`config.mk`:
```
export PLATFORM = asap7
export DESIGN_NAME = melody_sequencer
export DESIGN_NICKNAME = d
export VERILOG_FILES = /design/src/rtl/melody_sequencer.sv
export SDC_FILE = /design/constraint.sdc
export NUM_CORES = 1
export LEC_CHECK = 0
export BUFFER_PORTS_ARGS = -buffer_cell BUFx4_ASAP7_75t_R
export CORE_ASPECT_RATIO = 2
export CORE_UTILIZATION = 40
export CORNER = BC
export DETAILED_ROUTE_END_ITERATION = 6
export PLACE_DENSITY = 0.64
export SLEW_MARGIN = 20
export SYNTH_ARGS = -nofsm -noshare
export SYNTH_HDL_FRONTEND = slang
export SYNTH_SLANG_ARGS = --single-unit
```
`constraint.sdc`:
```
# times in ps, capacitances in fF
create_clock -name clk -period 425 [get_ports clk]
set_input_delay 85 -clock clk [delete_from_list [all_inputs] [get_ports clk]]
set_output_delay 85 -clock clk [all_outputs]
set_load 0.5 [all_outputs]
```
`src/rtl/melody_sequencer.sv`:
```
// Melody sequencer: passes live key presses to the Speaker note code, records them as
// (rest, note, duration) segments and plays the stored melody back with tick-accurate timing.
module melody_sequencer #(
   parameter int DEPTH    = 32,
   parameter int DUR_W    = 8,
   parameter int TICK_DIV = 1000000,
   localparam int LW      = $clog2(DEPTH + 1)
) (
   input  logic          clk,
   input  logic          rst_n,
   input  logic [15:0]   keys,
   input  logic          rec_p,
   input  logic          play_p,
   input  logic          stop_p,
   output logic [3:0]    hex,
   output logic          note_on,
   output logic          recording,
   output logic          playing,
   output logic          full,
   output logic [LW-1:0] length
);

   localparam int AW = $clog2(DEPTH);
   localparam int PW = (TICK_DIV > 1) ? $clog2(TICK_DIV) : 1;
   localparam int SW = 1 + 4 + DUR_W;
   localparam logic [DUR_W-1:0] DUR_MAX = '1;

   typedef enum logic [1:0] {IDLE, REC, PLAY} state_t;

   state_t           state_reg, state_next;
   logic [PW-1:0]    presc_reg, presc_next;
   logic [DUR_W-1:0] dur_reg, dur_next;   // REC: ticks elapsed; PLAY: ticks remaining
   logic [AW-1:0]    idx_reg, idx_next;
   logic             seg_active_reg, seg_active_next;
   logic             seg_rest_reg, seg_rest_next;
   logic [3:0]       seg_code_reg, seg_code_next;
   logic [3:0]       hex_reg, hex_next;
   logic             note_on_reg, note_on_next;
   logic [LW-1:0]    length_reg, length_next;
   logic             full_reg, full_next;
   logic             load_pend_reg, load_pend_next;

   logic [SW-1:0]    mem [DEPTH];
   logic [SW-1:0]    rd_data_reg;
   logic [AW-1:0]    rd_addr;
   logic             wr_en;
   logic [SW-1:0]    wr_data;

   logic [3:0]       key_code;
   logic             key_rest;
   logic             tick;
   logic [DUR_W-1:0] dur_eff;
   logic             seg_changed;
   logic             do_write;
   logic             rd_rest;
   logic [3:0]       rd_code;
   logic [DUR_W-1:0] rd_dur;

   always_comb begin
      key_code = 4'd0;
      for (int i = 15; i >= 0; i--) begin
         if (keys[i]) key_code = 4'(i);
      end
   end

   assign key_rest = (keys == 16'd0);
   assign tick     = (presc_reg == PW'(TICK_DIV - 1));
   // dur never exceeds DUR_MAX-1 while held, so the tick landing on this edge always fits
   assign dur_eff  = dur_reg + DUR_W'(tick);
   assign rd_rest  = rd_data_reg[SW-1];
   assign rd_code  = rd_data_reg[DUR_W+3:DUR_W];
   assign rd_dur   = rd_data_reg[DUR_W-1:0];

   always_comb begin
      state_next      = state_reg;
      presc_next      = tick ? '0 : presc_reg + PW'(1);
      dur_next        = dur_reg;
      idx_next        = idx_reg;
      seg_active_next = seg_active_reg;
      seg_rest_next   = seg_rest_reg;
      seg_code_next   = seg_code_reg;
      hex_next        = hex_reg;
      note_on_next    = note_on_reg;
      length_next     = length_reg;
      full_next       = full_reg;
      load_pend_next  = load_pend_reg;
      rd_addr         = idx_reg + AW'(1);
      wr_en           = 1'b0;
      wr_data         = {seg_rest_reg, seg_code_reg, dur_eff};
      seg_changed     = (key_rest != seg_rest_reg) || (key_code != seg_code_reg);
      do_write        = 1'b0;

      case (state_reg)
         IDLE, REC: begin
            note_on_next = ~key_rest;
            if (!key_rest) hex_next = key_code;
            if (state_reg == IDLE) begin
               if (stop_p) begin
                  state_next = IDLE;
               end else if (rec_p) begin
                  state_next      = REC;
                  length_next     = '0;
                  full_next       = 1'b0;
                  seg_active_next = 1'b0;
                  presc_next      = '0;
               end else if (play_p && (length_reg != '0)) begin
                  state_next     = PLAY;
                  idx_next       = '0;
                  load_pend_next = 1'b1;
                  rd_addr        = '0;
                  presc_next     = '0;
               end
            end else begin
               if (stop_p) begin
                  do_write        = seg_active_reg && (dur_eff != '0);
                  seg_active_next = 1'b0;
                  state_next      = IDLE;
                  presc_next      = '0;
               end else if (!seg_active_reg) begin
                  if (!key_rest) begin
                     seg_active_next = 1'b1;
                     seg_rest_next   = 1'b0;
                     seg_code_next   = key_code;
                     dur_next        = '0;
                     presc_next      = '0;
                  end
               end else if (seg_changed) begin
                  do_write      = (dur_eff != '0);
                  seg_rest_next = key_rest;
                  seg_code_next = key_code;
                  dur_next      = '0;
                  presc_next    = '0;
               end else if (dur_eff == DUR_MAX) begin
                  do_write   = 1'b1;
                  dur_next   = '0;
                  presc_next = '0;
               end else begin
                  dur_next = dur_eff;
               end

               if (do_write) begin
                  wr_en       = 1'b1;
                  length_next = length_reg + LW'(1);
                  if (length_reg == LW'(DEPTH - 1)) begin
                     full_next       = 1'b1;
                     state_next      = IDLE;
                     seg_active_next = 1'b0;
                     presc_next      = '0;
                  end
               end
            end
         end

         PLAY: begin
            // rd_data_reg always holds the entry after idx, so segments change with no gap
            if (stop_p) begin
               state_next   = IDLE;
               note_on_next = 1'b0;
               presc_next   = '0;
            end else if (load_pend_reg) begin
               load_pend_next = 1'b0;
               hex_next       = rd_code;
               note_on_next   = ~rd_rest;
               dur_next       = rd_dur;
               presc_next     = '0;
            end else if (tick) begin
               if (dur_reg == DUR_W'(1)) begin
                  if (LW'(idx_reg) + LW'(1) == length_reg) begin
                     state_next   = IDLE;
                     note_on_next = 1'b0;
                     presc_next   = '0;
                  end else begin
                     idx_next     = idx_reg + AW'(1);
                     rd_addr      = idx_reg + AW'(2);
                     hex_next     = rd_code;
                     note_on_next = ~rd_rest;
                     dur_next     = rd_dur;
                     presc_next   = '0;
                  end
               end else begin
                  dur_next = dur_reg - DUR_W'(1);
               end
            end
         end

         default: state_next = IDLE;
      endcase
   end

   always_ff @(posedge clk or negedge rst_n) begin
      if (!rst_n) begin
         state_reg      <= IDLE;
         presc_reg      <= '0;
         dur_reg        <= '0;
         idx_reg        <= '0;
         seg_active_reg <= 1'b0;
         seg_rest_reg   <= 1'b0;
         seg_code_reg   <= 4'd0;
         hex_reg        <= 4'd0;
         note_on_reg    <= 1'b0;
         length_reg     <= '0;
         full_reg       <= 1'b0;
         load_pend_reg  <= 1'b0;
      end else begin
         state_reg      <= state_next;
         presc_reg      <= presc_next;
         dur_reg        <= dur_next;
         idx_reg        <= idx_next;
         seg_active_reg <= seg_active_next;
         seg_rest_reg   <= seg_rest_next;
         seg_code_reg   <= seg_code_next;
         hex_reg        <= hex_next;
         note_on_reg    <= note_on_next;
         length_reg     <= length_next;
         full_reg       <= full_next;
         load_pend_reg  <= load_pend_next;
      end
   end

   // Segment store: contents are never reset, length guards every read
   always_ff @(posedge clk) begin
      if (wr_en) mem[length_reg[AW-1:0]] <= wr_data;
      rd_data_reg <= mem[rd_addr];
   end

   assign hex       = hex_reg;
   assign note_on   = note_on_reg;
   assign recording = (state_reg == REC);
   assign playing   = (state_reg == PLAY);
   assign full      = full_reg;
   assign length    = length_reg;

endmodule

```
# Yosys cells after proc, flatten, opt, wreduce, memory -nomap -nowiden
# Memories as Yosys holds them, arrays and structs flattened. A register that Yosys moved wholly into a read port is not among the register bits.
# Index checks and enable logic that the tools add are counted.
# word_totals
output_inout_bits	14
n_memories	1
in_bits	21
mem_bits_rw	416
latchBits	0
ff_bits	54
mem_bits_ro	0
word_cells	209
# memory_table
memory	words	word_bits	rd	rd_ports_with_merged_regs	write_ports	line	text
mem	32	13	1	1	1	43	logic [SW-1:0] mem [DEPTH];
# classes
n_addsub	7
multipliers	0
shift	0
div_mod_pow	0
muxes	128
bitwise	4
order_cmp	0
n_eq_ne	36
n_reduce_logical	21
# ops
op	count
2-to-1 mux 20 bit	16
2-to-1 mux 4 bit	24
2-to-1 mux 5 bit	18
2-to-1 mux 8 bit	11
case mux 20 bit (2 select lines)	1
2-to-1 mux 1 bit	35
2-to-1 mux 2 bit	12
2-to-1 mux 6 bit	4
!= test 2 bit (second input constant)	12
adder 20 x 1 -> 20 bit (second input constant)	1
== test 20 bit (second input constant)	1
case mux 5 bit (2 select lines)	2
zero test 16 bit	1
case mux 8 bit (2 select lines)	1
AND reduction 5 bit	3
AND reduction 6 bit	2
AND reduction 10 bit	1
!= test 3 x 2 -> 1 bit (second input constant)	3
!= test 3 bit (second input constant)	3
adder 8 x 1 -> 8 bit	1
== test 8 x 1 -> 1 bit (second input constant)	1
== test 8 bit (second input constant)	1
!= test 4 x 2 -> 1 bit (second input constant)	2
case mux 4 bit (2 select lines)	1
other kinds (28)	39

# Depth between registers and ports, before layout
# Gate-level depths: netlist (run 1).
# logic_depth
word_depth	28
ltp_mapped	15
depth_no_buf	11

# Worst setup path after synthesis (run 1)
# Ideal clock, no wire load.
# synth_timing
path_type	reg2reg
start	reg presc_reg[0]
end	mem mem[17][6] in the netlist's numbering
n_path_buf	2
path_stages_with_launch	14
required_time_ps	409.9
setup_ps	15.1
synth_period_minus_slack_ps	390.1
slack_ps	34.9
t_arrival_ps	375.0
cell_sequence	DFFASRHQNx1 > OR5x1 > OR2x2 > OR2x2 > OR5x1 > OR3x1 > XOR2x2 > OR3x2 > NAND3x1 > BUFx3 > OR4x1 > BUFx2 > NAND2x1 > OA21x2
# synth_via
elab_chain_cells	14
elab_cells_between_ends	16
classes_between	1 x add/sub; 2 x eq/ne; 11 x mux; 2 x reduce/logical
# synth_rtl
item	line	text
from (decl)	31	logic [PW-1:0] presc_reg, presc_next;
from (signal assigned)	206	presc_reg <= presc_next;
== test 20 bit (*)	67	assign tick = (presc_reg == PW'(TICK_DIV - 1));
adder 8 x 1 -> 8 bit (*)	69	assign dur_eff = dur_reg + DUR_W'(tick);
== test 8 bit	133	end else if (dur_eff == DUR_MAX) begin
2-to-1 mux 1 bit	133	
2-to-1 mux 1 bit	127	end else if (seg_changed) begin
2-to-1 mux 1 bit	119	end else if (!seg_active_reg) begin
2-to-1 mux 1 bit	114	if (stop_p) begin
2-to-1 mux 1 bit	97	if (state_reg == IDLE) begin
2-to-1 mux 1 bit	93	case (state_reg)
2-to-1 mux 1 bit	141	if (do_write) begin
2-to-1 mux 1 bit	97	
2-to-1 mux 1 bit	93	
2-to-1 mux 1 bit	222	if (wr_en) mem[length_reg[AW-1:0]] <= wr_data;
2-to-1 mux 1 bit (not written as such)	222	
to (decl)	43	
# Every way passes the cells marked *; elsewhere a longest branch is shown, timed or not. The select of a mux whose other input is x is not followed.

# Final worst setup path (run 1)
# layout_timing
start	reg presc_reg[3]
end	reg rd_data_reg[7] (read register of mem)
# layout_via
elab_chain_cells	5
# layout_rtl
item	line	text
== test 20 bit	67	
2-to-1 mux 5 bit	166	end else if (tick) begin
2-to-1 mux 5 bit	160	end else if (load_pend_reg) begin
2-to-1 mux 5 bit	156	if (stop_p) begin
case mux 5 bit (2 select lines)	93	
to (decl)	44	logic [SW-1:0] rd_data_reg;
# No other way between the ends.
# A chain may end at the register's enable or synchronous reset.

==> flow_results.xml, run 1 <==
<?xml version="1.0" encoding="UTF-8"?>
<metrics>
  <group name="worst_setup_path">
    <metric name="crit_family" unit="">simple AND/OR/NAND/NOR gates</metric>
    <metric name="cp_num_buf_inv" unit="">1</metric>
    <metric name="worstPathMaxFanout" unit="">26</metric>
    <metric name="critical_path.cell_chain" unit="">OR5x1 &gt; OR2x2 &gt; OR2x2 &gt; OR5x1 &gt; AOI21x1 &gt; OAI21x1 &gt; BUFx6f &gt; AND2x2 &gt; OA211x2 &gt; OR4x1 &gt; AND4x1</metric>
    <metric name="startpoint_type" unit="">flop</metric>
    <metric name="slowest_delay" unit="ps">48</metric>
    <metric name="worst_path_max_delay_cell" unit="">DFFASRHQNx1_ASAP7_75t_R</metric>
    <metric name="setup.worst_path.class" unit="">reg -&gt; reg</metric>
    <metric name="setup.worst_path.end_class" unit="">flop</metric>
    <metric name="critical_path_data_arrival_time" unit="ps">484</metric>
    <metric name="worst-endpoint-required" unit="ps">494</metric>
  </group>
  <group name="timing">
    <metric name="final_min_period_over_clock_period" unit="%">97.8</metric>
    <metric name="fmax" unit="MHz">2410</metric>
    <metric name="finalSetupViolCount" unit="">0</metric>
    <metric name="layout_min_cycle_time" unit="ps">416</metric>
    <metric name="slew_violations" unit="">0</metric>
    <metric name="worst_pin_slew" unit="ps">164</metric>
    <metric name="slew_headroom" unit="%">48.7</metric>
    <metric name="layout_setup_ws" unit="ps">9.40</metric>
    <metric name="clock-skew-final" unit="ps">11.9</metric>
    <metric name="timing_hold_violations_final" unit="">0</metric>
  </group>
  <group name="clock_network">
    <metric name="cts_made_buffers" unit="">22</metric>
    <metric name="cts_buffer_depth" unit="">3</metric>
    <metric name="root_buffer" unit="">BUFx8_ASAP7_75t_R</metric>
    <metric name="cts_tree" unit="">done</metric>
    <metric name="post_cts_clock_slew_at_the_launch_and_capture_registers_of_the_worst_setup_and_hold_paths" unit="ps">17</metric>
    <metric name="cts.htree.levels" unit="">1</metric>
    <metric name="clk_latency" unit="ps">77</metric>
    <metric name="cts_setup_buffers" unit="">0</metric>
    <metric name="hold_bufs_inserted_after_cts" unit="">0</metric>
    <metric name="clock-sinks" unit="">483</metric>
  </group>
  <group name="yosys">
    <metric name="yosys_warnings" unit="">1</metric>
    <metric name="syn-instance-count" unit="">2634</metric>
    <metric name="synth_top_cell_by_area" unit="">DFFHQNx1_ASAP7_75t_R</metric>
    <metric name="fraction_of_synthesis_flops_using_an_asynchronous_set_or_reset_pin" unit="%">11.2</metric>
    <metric name="synth_top_area_share" unit="%">36.2</metric>
    <metric name="yosys.cell_types.count" unit="">39</metric>
    <metric name="yosys_most_used_dff" unit="">DFFHQNx1_ASAP7_75t_R</metric>
    <metric name="post_synth_main_area_contributors" unit="">DFFHQNx1_ASAP7_75t_R, AO21x1_ASAP7_75t_R, NAND2x1_ASAP7_75t_R</metric>
    <metric name="synth-seq-area-share" unit="%">42.1</metric>
    <metric name="post_synth.cell_area_avg" unit="sq um">0.131</metric>
    <metric name="synth.cell_area" unit="sq um">346</metric>
    <metric name="synth_seq_cells" unit="">483</metric>
  </group>
  <group name="floorplan">
    <metric name="fp.dieW" unit="microns">22.8</metric>
    <metric name="die_area" unit="sq um">993</metric>
    <metric name="floorplan.io_pins" unit="">35</metric>
    <metric name="core_area" unit="sq um">857</metric>
    <metric name="std_cell_rows" unit="">153</metric>
    <metric name="floorplan.initialDensity" unit="%">40.4</metric>
    <metric name="die_y" unit="microns">43.6</metric>
  </group>
  <group name="drt">
    <metric name="drt_first_pass_iters" unit="">4</metric>
    <metric name="totalWireLength" unit="mm">8.49</metric>
    <metric name="vias" unit="">23500</metric>
    <metric name="drtAntennaViolNets" unit="">0</metric>
    <metric name="drt_iter0_drc" unit="">522</metric>
    <metric name="avgViaCountPerCell" unit="">7.97</metric>
    <metric name="routedWlPerCell" unit="microns">2.88</metric>
    <metric name="drt_drc_violations_left" unit="">0</metric>
  </group>
  <group name="power_and_ir_drop">
    <metric name="share_comb_of_total_power" unit="%">34.3</metric>
    <metric name="p_per_area" unit="mW/mm^2">13600</metric>
    <metric name="power.ir.vdd_worst" unit="V">0.00756</metric>
    <metric name="switching_power" unit="W">0.00173</metric>
    <metric name="netSwitchingFraction" unit="%">35.0</metric>
    <metric name="p_leak" unit="nW">251</metric>
    <metric name="sequentialPowerShare" unit="%">41.5</metric>
    <metric name="p_clk_share" unit="%">24.3</metric>
    <metric name="internal_power" unit="W">0.00321</metric>
  </group>
  <group name="placed_design">
    <metric name="placed_cells" unit="">2906</metric>
    <metric name="finalWeightedCongestion" unit="">0.597</metric>
    <metric name="dp.final_hpwl" unit="mm">6.12</metric>
    <metric name="place_worst_setup_slack" unit="ps">11.2</metric>
    <metric name="numPortBuffers" unit="">34</metric>
  </group>
  <group name="final_layout">
    <metric name="num_antenna_cells" unit="">0</metric>
    <metric name="final_common_cell" unit="">DFFHQNx1_ASAP7_75t_R</metric>
    <metric name="most-common-layout-cells" unit="">DFFHQNx1_ASAP7_75t_R, AO21x1_ASAP7_75t_R, NAND2x1_ASAP7_75t_R, OA21x2_ASAP7_75t_R, AND2x2_ASAP7_75t_R</metric>
    <metric name="area.growth.synth_to_final" unit="%">5.43</metric>
    <metric name="largest_register_ffs" unit="">416</metric>
    <metric name="nets" unit="">2645</metric>
    <metric name="fraction_of_layout_instances_using_a_drive_strength_above_1" unit="%">28.2</metric>
    <metric name="layout.cells.non_filler" unit="">2945</metric>
  </group>
  <group name="global_route">
    <metric name="globalRouteTotalUtil" unit="%">10.1</metric>
    <metric name="largest_net_degree_at_the_start_of_global_routing" unit="">55</metric>
    <metric name="grt_first_pass_wirelength" unit="mm">12.5</metric>
    <metric name="first_global_vias" unit="">21600</metric>
    <metric name="grt_overflow_total" unit="">0</metric>
  </group>
  <group name="worst_hold_path">
    <metric name="min_path_type" unit="">in -&gt; async</metric>
  </group>
  <group name="flow_run">
    <metric name="timing.max_cap.violations" unit="">0</metric>
  </group>
  <group name="outcome">
    <metric name="outcome" unit="">finished clean</metric>
  </group>
</metrics>
## cell usage after synthesis, types with 22 or more instances
master,n
NAND2x1_ASAP7_75t_R,273
DFFHQNx1_ASAP7_75t_R,429
OA211x2_ASAP7_75t_R,59
AOI21x1_ASAP7_75t_R,122
OR3x1_ASAP7_75t_R,63
NOR2x1_ASAP7_75t_R,179
OR2x2_ASAP7_75t_R,27
OAI22x1_ASAP7_75t_R,26
AND3x1_ASAP7_75t_R,118
AO221x1_ASAP7_75t_R,58
OR4x1_ASAP7_75t_R,23
BUFx3_ASAP7_75t_R,44
AND2x2_ASAP7_75t_R,209
BUFx2_ASAP7_75t_R,189
INVx1_ASAP7_75t_R,109
AND4x1_ASAP7_75t_R,22
DFFASRHQNx1_ASAP7_75t_R,54
OA21x2_ASAP7_75t_R,217
AO21x1_ASAP7_75t_R,304
## stage by stage
stage / cell area [sq um] / setup TNS, ps / power, W / utilization [%] / hold slack [ps]
global placement: 355 / 0 / 0.00379 / 41.4 / 35.2
CTS: 364 / 0 / 0.00494 / 42.5 / 21.7
detailed placement: 355 / 0 / 0.00379 / 41.4 / 35.5
finish: 364 / 0 / 0.00494 / 42.5 / 14.9
floorplan: 348 / 0 / 0.00349 / - / 34.3
global route: 364 / -0.330 / 0.00505 / 42.5 / 15.8
## area by class of cell
| type | instances | area [sq um] |
|---|---|---|
| Inverter | 109 | 4.77 |
| Sequential cell | 483 | 146 |
| Multi-Input combinational cell | 1802 | 177 |
| Clock buffer | 35 | 9.11 |
| Tap cell | 306 | 8.92 |
| Clock inverter | 4 | 0.350 |
| Timing Repair Buffer | 152 | 16.2 |
| Tie cell | 54 | 2.36 |
| Fill cell | 3981 | 492 |
## kinds of logic (layout without fill, tap and decap cells)
family                 Yosys count  after routing  share of synthesized area (%)
AND/OR/NAND/NOR                928            928                           23.8
AO/OA/AOI/OAI                  845            845                           26.0
flip-flops                     483            483                           42.1
buffers and inverters          348            300                           6.71
XOR/XNOR                        29             29                           1.35
other                            1             54                         0.0127
## per-layer routing
layer  wire [microns]  track usage (%)
M4                500            0.847
M6                  0                0
M2               2730             19.3
M3               5020             25.6
M5                241             2.25
M7                  0                0
## power by group through the flow
stage / Sequential, W / Combinational (W) / Clock, W
CTS: 0.00205 / 0.00169 / 0.00121
global route: 0.00206 / 0.00175 / 0.00125
finish: 0.00205 / 0.00169 / 0.00120
floorplan: 0.00208 / 0.00140 / 0
detailed placement: 0.00211 / 0.00168 / 0
global placement: 0.00211 / 0.00167 / 0
## final timing paths
kind | slack [ps] | end | cells past startpoint | from
max | 9 | rd_data_reg[7] | 11 | presc_reg[3]
min | 15 | seg_rest_reg | 1 | rst_n
max reg2reg | 9 | rd_data_reg[7] | 11 | presc_reg[3]
min reg2reg | 36 | mem[3][12] | 1 | mem[3][12]
max in group asynchronous | 351 | presc_reg[14] | 1 | rst_n
min in group clk | 36 | mem[3][12] | 1 | mem[3][12]
## timing repair
item / CTS / global route
endpoints found under the setup margin: 0 / 6
endpoints found under the hold margin: 0 / 0
resized for setup: 0 / 4
No activity file was read; power rests on OpenSTA's default activity.
==> run 2, diff against run 1 <==
--- a/config.mk
+++ b/config.mk
@@ -7,10 +7,10 @@
 export LEC_CHECK = 0
 export BUFFER_PORTS_ARGS = -buffer_cell BUFx4_ASAP7_75t_R
 export CORE_ASPECT_RATIO = 2
-export CORE_UTILIZATION = 40
+export CORE_UTILIZATION = 50
 export CORNER = BC
 export DETAILED_ROUTE_END_ITERATION = 6
-export PLACE_DENSITY = 0.64
+export PLACE_DENSITY = 0.75
 export SLEW_MARGIN = 20
 export SYNTH_ARGS = -nofsm -noshare
 export SYNTH_HDL_FRONTEND = slang
==> constraint.sdc (replaced) <==
# times in ps, capacitances in fF
create_clock -name clk -period 430 [get_ports clk]
set_input_delay 86 -clock clk [delete_from_list [all_inputs] [get_ports clk]]
set_output_delay 86 -clock clk [all_outputs]
set_load 0.5 [all_outputs]
==> flow_results.xml, run 2 (same netlist as run 1, synthesis figures left out) <==
<?xml version="1.0" encoding="UTF-8"?>
<metrics>
  <group name="final_layout">
    <metric name="most-common-layout-cells" unit="">DFFHQNx1_ASAP7_75t_R, AO21x1_ASAP7_75t_R, NAND2x1_ASAP7_75t_R, OA21x2_ASAP7_75t_R, AND2x2_ASAP7_75t_R</metric>
    <metric name="fraction_of_layout_instances_using_a_drive_strength_above_1" unit="%">28.0</metric>
    <metric name="final_common_cell" unit="">DFFHQNx1_ASAP7_75t_R</metric>
    <metric name="nets" unit="">2638</metric>
    <metric name="num_antenna_cells" unit="">0</metric>
    <metric name="largest_register_ffs" unit="">416</metric>
    <metric name="stdcell_area" unit="sq um">361</metric>
    <metric name="area.growth.synth_to_final" unit="%">4.56</metric>
    <metric name="layout.cells.non_filler" unit="">2906</metric>
  </group>
  <group name="power_and_ir_drop">
    <metric name="share_comb_of_total_power" unit="%">34.8</metric>
    <metric name="total_power" unit="W">0.00478</metric>
    <metric name="internal_power" unit="W">0.00309</metric>
    <metric name="p_leak" unit="nW">248</metric>
    <metric name="netSwitchingFraction" unit="%">35.4</metric>
    <metric name="p_clk_share" unit="%">22.8</metric>
    <metric name="sequentialPowerShare" unit="%">42.5</metric>
    <metric name="power.ir.vdd_worst" unit="V">0.00563</metric>
    <metric name="switching_power" unit="W">0.00169</metric>
    <metric name="p_per_area" unit="mW/mm^2">13200</metric>
  </group>
  <group name="clock_network">
    <metric name="hold_bufs_inserted_after_cts" unit="">0</metric>
    <metric name="post_cts_clock_slew_at_the_launch_and_capture_registers_of_the_worst_setup_and_hold_paths" unit="ps">18</metric>
    <metric name="clk_latency" unit="ps">75</metric>
    <metric name="clock-sinks" unit="">483</metric>
    <metric name="root_buffer" unit="">BUFx8_ASAP7_75t_R</metric>
    <metric name="cts_tree" unit="">done</metric>
    <metric name="cts_made_buffers" unit="">21</metric>
    <metric name="cts_buffer_depth" unit="">3</metric>
    <metric name="cts.htree.levels" unit="">1</metric>
  </group>
  <group name="floorplan">
    <metric name="std_cell_rows" unit="">137</metric>
    <metric name="core_area" unit="sq um">685</metric>
    <metric name="floorplan.io_pins" unit="">35</metric>
    <metric name="die_area" unit="sq um">807</metric>
    <metric name="die_y" unit="microns">39.2</metric>
    <metric name="floorplan.initialDensity" unit="%">50.5</metric>
    <metric name="fp.dieW" unit="microns">20.6</metric>
  </group>
  <group name="timing">
    <metric name="grt_setup_unrepaired" unit="">false</metric>
    <metric name="finalSetupViolCount" unit="">0</metric>
    <metric name="timing_hold_violations_final" unit="">0</metric>
    <metric name="slew_headroom" unit="%">52.3</metric>
    <metric name="worst_pin_slew" unit="ps">153</metric>
    <metric name="slew_violations" unit="">0</metric>
    <metric name="final_min_period_over_clock_period" unit="%">98.4</metric>
    <metric name="hold-worst-slack" unit="ps">29.6</metric>
    <metric name="fmax" unit="MHz">2360</metric>
    <metric name="clock-skew-final" unit="ps">10.9</metric>
    <metric name="fin_tns_setup" unit="ps">0</metric>
    <metric name="layout_min_cycle_time" unit="ps">423</metric>
  </group>
  <group name="drt">
    <metric name="drt_drc_violations_left" unit="">0</metric>
    <metric name="avgViaCountPerCell" unit="">8.14</metric>
    <metric name="drt_iter0_drc" unit="">559</metric>
    <metric name="drtAntennaViolNets" unit="">0</metric>
    <metric name="vias" unit="">23600</metric>
    <metric name="totalWireLength" unit="mm">8.15</metric>
    <metric name="routedWlPerCell" unit="microns">2.80</metric>
    <metric name="drt_first_pass_iters" unit="">4</metric>
  </group>
  <group name="global_route">
    <metric name="first_global_vias" unit="">21500</metric>
    <metric name="grt_first_pass_wirelength" unit="mm">12.0</metric>
    <metric name="largest_net_degree_at_the_start_of_global_routing" unit="">81</metric>
    <metric name="grt_overflow_total" unit="">0</metric>
    <metric name="globalRouteTotalUtil" unit="%">11.8</metric>
  </group>
  <group name="worst_setup_path">
    <metric name="critical_path_data_arrival_time" unit="ps">486</metric>
    <metric name="startpoint_type" unit="">flop</metric>
    <metric name="worst-endpoint-required" unit="ps">493</metric>
    <metric name="slowest_delay" unit="ps">56</metric>
    <metric name="worstPathMaxFanout" unit="">57</metric>
    <metric name="timing.critical_path.from" unit="">presc_reg[0]</metric>
    <metric name="setup.worst_path.class" unit="">reg -&gt; reg</metric>
    <metric name="worst_r2r_startpoint" unit="">presc_reg[0]</metric>
    <metric name="setup.worst_path.end_class" unit="">flop</metric>
    <metric name="worst_path_max_delay_cell" unit="">DFFASRHQNx1_ASAP7_75t_R</metric>
    <metric name="critical_path.cell_chain" unit="">OR5x1 &gt; OR2x2 &gt; OR2x2 &gt; OR5x1 &gt; AO211x2 &gt; OA21x2 &gt; BUFx6f &gt; AND2x2 &gt; AO21x1 &gt; OA211x2 &gt; AOI21x1 &gt; AND4x1</metric>
  </group>
  <group name="placed_design">
    <metric name="placed_cells" unit="">2866</metric>
    <metric name="numPortBuffers" unit="">34</metric>
    <metric name="detailed_place.area" unit="sq um">353</metric>
    <metric name="finalWeightedCongestion" unit="">0.635</metric>
    <metric name="dp.final_hpwl" unit="mm">5.84</metric>
  </group>
  <group name="flow_run">
    <metric name="timing.max_cap.violations" unit="">0</metric>
  </group>
  <group name="worst_hold_path">
    <metric name="min_path_type" unit="">in -&gt; async</metric>
  </group>
  <group name="outcome">
    <metric name="outcome" unit="">finished clean</metric>
  </group>
</metrics>
run 2: cell count changes in the layout (fill, tap and decap cells not counted), moves of 2 or more:
cell                 previous run  this run
BUFx6f_ASAP7_75t_R             41        29
BUFx12_ASAP7_75t_R              7         1
BUFx3_ASAP7_75t_R              76        82
BUFx2_ASAP7_75t_R               1         6
AND3x2_ASAP7_75t_R              3         1
BUFx16f_ASAP7_75t_R            20        18
BUFx24_ASAP7_75t_R              0         2
BUFx4f_ASAP7_75t_R              5         3
INVx5_ASAP7_75t_R               2         0
run 2: timing repair:
item	4_1_cts	5_1_grt
gates resized for setup	0	1
setup buffers	0	2
setup endpoints to repair	0	32
run 2: final cells by class:
type / count / area (sq um)
Fill cell: 3346 / 324
Multi-Input combinational cell: 1802 / 177
Sequential cell: 483 / 146
Timing Repair Buffer: 146 / 15.3
Tap cell: 274 / 7.99
Clock buffer: 33 / 7.93
Inverter: 109 / 4.77
Tie cell: 54 / 2.36
Clock inverter: 5 / 0.452
run 2: metrics by stage:
step	worst slack (ps)	util [%]
floorplan	39.9	-
global placement	10.6	51.5
detailed placement	8.93	51.5
CTS	7.15	52.7
global route	0.779	52.8
finish	6.85	52.8
run 2: critical path, delay by kind of cell, from the launching register on:
family	cells	cell delay [ps]
simple gates	6	187
compound gates	5	98
buf+inv	1	19
flops	1	56
run 2: worst paths after layout:
check,slack [ps],end,cells after the start
max,7,rd_data_reg[3],12
min,30,dur_reg[6],1
max reg2reg,7,rd_data_reg[3],12
min reg2reg,36,mem[3][8],1
max in group asynchronous,374,presc_reg[9],1
min in group clk,36,mem[3][8],1
run 2: metal layers:
| layer | routed length [microns] | up-vias | global-route usage [%] |
|---|---|---|---|
| M1 | - | 8882 | - |
| M2 | 2470 | 13200 | 21.6 |
| M3 | 4590 | 1341 | 28.8 |
| M4 | 608 | 206 | 1.58 |
| M5 | 477 | 0 | 4.84 |
| M6 | 0 | 0 | 0 |
| M7 | 0 | - | 0 |
run 2: power by group through the flow:
stage / registers (W) / logic (W) / clock network, W
2_1_floorplan: 0.00206 / 0.00139 / 0
4_1_cts: 0.00203 / 0.00165 / 0.00109
6_report: 0.00203 / 0.00166 / 0.00109
5_1_grt: 0.00203 / 0.00171 / 0.00113
3_3_place_gp: 0.00209 / 0.00163 / 0
3_5_place_dp: 0.00209 / 0.00164 / 0
==> run 3, diff against run 2 <==
--- a/config.mk
+++ b/config.mk
@@ -10,7 +10,7 @@
 export CORE_UTILIZATION = 50
 export CORNER = BC
 export DETAILED_ROUTE_END_ITERATION = 6
-export PLACE_DENSITY = 0.75
+export PLACE_DENSITY = 0.68
 export SLEW_MARGIN = 20
 export SYNTH_ARGS = -nofsm -noshare
 export SYNTH_HDL_FRONTEND = slang
==> flow_results.xml, run 3 (same netlist as run 1, synthesis figures left out) <==
<?xml version="1.0" encoding="UTF-8"?>
<metrics>
  <group name="clock_network">
    <metric name="cts.repair.resized" unit="">0</metric>
    <metric name="post_cts_clock_slew_at_the_launch_and_capture_registers_of_the_worst_setup_and_hold_paths" unit="ps">17</metric>
    <metric name="cts_setup_buffers" unit="">0</metric>
    <metric name="hold_bufs_inserted_after_cts" unit="">0</metric>
    <metric name="cts.htree.levels" unit="">1</metric>
    <metric name="clock-sinks" unit="">483</metric>
    <metric name="root_buffer" unit="">BUFx8_ASAP7_75t_R</metric>
    <metric name="cts_made_buffers" unit="">22</metric>
    <metric name="cts_tree" unit="">done</metric>
    <metric name="clk_latency" unit="ps">76</metric>
    <metric name="cts_buffer_depth" unit="">3</metric>
  </group>
  <group name="drt">
    <metric name="drtAntennaViolNets" unit="">0</metric>
    <metric name="routedWlPerCell" unit="microns">2.77</metric>
    <metric name="avgViaCountPerCell" unit="">8.04</metric>
    <metric name="drt_iter0_drc" unit="">532</metric>
    <metric name="totalWireLength" unit="mm">8.07</metric>
    <metric name="drt_drc_violations_left" unit="">0</metric>
    <metric name="vias" unit="">23400</metric>
    <metric name="drt_first_pass_iters" unit="">6</metric>
  </group>
  <group name="worst_setup_path">
    <metric name="worstPathMaxFanout" unit="">26</metric>
    <metric name="ff2ff_setup_slack" unit="ps">10</metric>
    <metric name="setup.worst_path.class" unit="">reg -&gt; reg</metric>
    <metric name="critical_path_data_arrival_time" unit="ps">487</metric>
    <metric name="setup.worst_path.end_class" unit="">flop</metric>
    <metric name="startpoint_type" unit="">flop</metric>
    <metric name="worst-endpoint-required" unit="ps">497</metric>
  </group>
  <group name="placed_design">
    <metric name="detailed_place.area" unit="sq um">353</metric>
    <metric name="numPortBuffers" unit="">34</metric>
    <metric name="dp.final_hpwl" unit="mm">5.70</metric>
    <metric name="placed_cells" unit="">2870</metric>
    <metric name="finalWeightedCongestion" unit="">0.638</metric>
  </group>
  <group name="final_layout">
    <metric name="nets" unit="">2641</metric>
    <metric name="largest_register_ffs" unit="">416</metric>
    <metric name="area.growth.synth_to_final" unit="%">4.64</metric>
    <metric name="final_common_cell" unit="">DFFHQNx1_ASAP7_75t_R</metric>
    <metric name="fillerInstances" unit="">3511</metric>
    <metric name="fraction_of_layout_instances_using_a_drive_strength_above_1" unit="%">28.0</metric>
    <metric name="layout.cells.non_filler" unit="">2910</metric>
    <metric name="seqCellArea" unit="sq um">146</metric>
    <metric name="multi_input_combinational_cell_area" unit="sq um">177</metric>
    <metric name="final_core_utilization" unit="%">52.8</metric>
    <metric name="most-common-layout-cells" unit="">DFFHQNx1_ASAP7_75t_R, AO21x1_ASAP7_75t_R, NAND2x1_ASAP7_75t_R, OA21x2_ASAP7_75t_R, AND2x2_ASAP7_75t_R</metric>
    <metric name="num_antenna_cells" unit="">0</metric>
    <metric name="stdcell_area" unit="sq um">362</metric>
  </group>
  <group name="global_route">
    <metric name="globalRouteTotalUtil" unit="%">11.8</metric>
    <metric name="largest_net_degree_at_the_start_of_global_routing" unit="">56</metric>
    <metric name="m4_usage" unit="%">1.02</metric>
    <metric name="use_m2" unit="%">23.6</metric>
    <metric name="grt_busiest_layer" unit="">M3</metric>
    <metric name="first_global_vias" unit="">21400</metric>
    <metric name="globalRoutem3Util" unit="%">29.4</metric>
    <metric name="grt_first_pass_wirelength" unit="mm">12.1</metric>
    <metric name="grt_overflow_total" unit="">0</metric>
  </group>
  <group name="power_and_ir_drop">
    <metric name="sequentialPowerShare" unit="%">42.4</metric>
    <metric name="share_comb_of_total_power" unit="%">34.4</metric>
    <metric name="internal_power" unit="W">0.00310</metric>
    <metric name="netSwitchingFraction" unit="%">35.2</metric>
    <metric name="switching_power" unit="W">0.00169</metric>
    <metric name="power.ir.vdd_worst" unit="V">0.00520</metric>
    <metric name="p_leak" unit="nW">249</metric>
    <metric name="p_clk_share" unit="%">23.2</metric>
    <metric name="p_per_area" unit="mW/mm^2">13200</metric>
  </group>
  <group name="timing">
    <metric name="slew_headroom" unit="%">54.6</metric>
    <metric name="fmax" unit="MHz">2380</metric>
    <metric name="slew_violations" unit="">0</metric>
    <metric name="final_min_period_over_clock_period" unit="%">97.7</metric>
    <metric name="grt_setup_unrepaired" unit="">false</metric>
    <metric name="timing_hold_violations_final" unit="">0</metric>
    <metric name="fin_tns_setup" unit="ps">0</metric>
    <metric name="clock-skew-final" unit="ps">10.5</metric>
    <metric name="layout_min_cycle_time" unit="ps">420</metric>
    <metric name="worst_pin_slew" unit="ps">145</metric>
    <metric name="finalSetupViolCount" unit="">0</metric>
  </group>
  <group name="floorplan">
    <metric name="fp.dieW" unit="microns">20.6</metric>
    <metric name="floorplan.io_pins" unit="">35</metric>
    <metric name="die_area" unit="sq um">807</metric>
    <metric name="std_cell_rows" unit="">137</metric>
    <metric name="floorplan.initialDensity" unit="%">50.5</metric>
    <metric name="die_y" unit="microns">39.2</metric>
    <metric name="core_area" unit="sq um">685</metric>
  </group>
  <group name="flow_run">
    <metric name="timing.max_cap.violations" unit="">0</metric>
  </group>
  <group name="outcome">
    <metric name="outcome" unit="">finished clean</metric>
  </group>
  <group name="worst_hold_path">
    <metric name="min_path_type" unit="">in -&gt; async</metric>
  </group>
</metrics>
[run 3: layer usage]
metal	wire (microns)	up-vias	part of all wire, %
M5	174	8	2.2
M2	2670	13200	33
M3	4640	1169	58
M4	539	129	6.7
M1	-	8889	-
M7	36	-	0.45
M6	1	8	0.012
[run 3: worst paths after layout]
path / endpoint / cells past startpoint / from
worst max-delay path: mem[31][3] / 12 / presc_reg[17]
worst min-delay path: idx_reg[1] / 1 / rst_n
worst max register to register: mem[31][3] / 12 / presc_reg[17]
worst min register to register: mem[25][12] / 1 / mem[25][12]
max in group asynchronous: dur_reg[4] / 1 / rst_n
min in group clk: mem[25][12] / 1 / mem[25][12]
[run 3: through the flow]
stage               power (W)  setup WS [ps]  hold slack [ps]
CTS                   0.00479           9.22             26.0
global placement      0.00372           17.9             35.1
finish                0.00479           9.97             28.4
detailed placement    0.00373           14.9             35.6
global route          0.00490           2.91             24.7
floorplan             0.00344           39.9             34.3
[run 3: cell type report]
type                       instances  area share, %
multi-input combinational       1802           48.9
sequential                       483           40.2
timing repair buffer             148           4.25
clock buffer                      31           2.24
tap                              274           2.21
inverter                         109           1.32
tie                               54          0.653
clock inverter                     9          0.165
[run 3: power by group through the flow]
stage	sequential, W	combinational [W]	clock (W)
6_report	0.00203	0.00165	0.00111
5_1_grt	0.00204	0.00170	0.00116
4_1_cts	0.00203	0.00164	0.00112
3_5_place_dp	0.00209	0.00163	0
3_3_place_gp	0.00209	0.00163	0
2_1_floorplan	0.00206	0.00139	0
[run 3: critical path, stage by stage, from the launching register on]
cell and delay [ps]:
DFFASRHQNx1_ASAP7_75t_R 51, OR2x2_ASAP7_75t_R 21, OR5x1_ASAP7_75t_R 39, OR2x2_ASAP7_75t_R 25, OR5x1_ASAP7_75t_R 45, OR3x1_ASAP7_75t_R 26, XOR2x2_ASAP7_75t_R 26, OR3x2_ASAP7_75t_R 18
AND3x2_ASAP7_75t_R 51, AND3x2_ASAP7_75t_R 50, BUFx6f_ASAP7_75t_R 23, NOR2x1_ASAP7_75t_R 8, AO21x1_ASAP7_75t_R 17
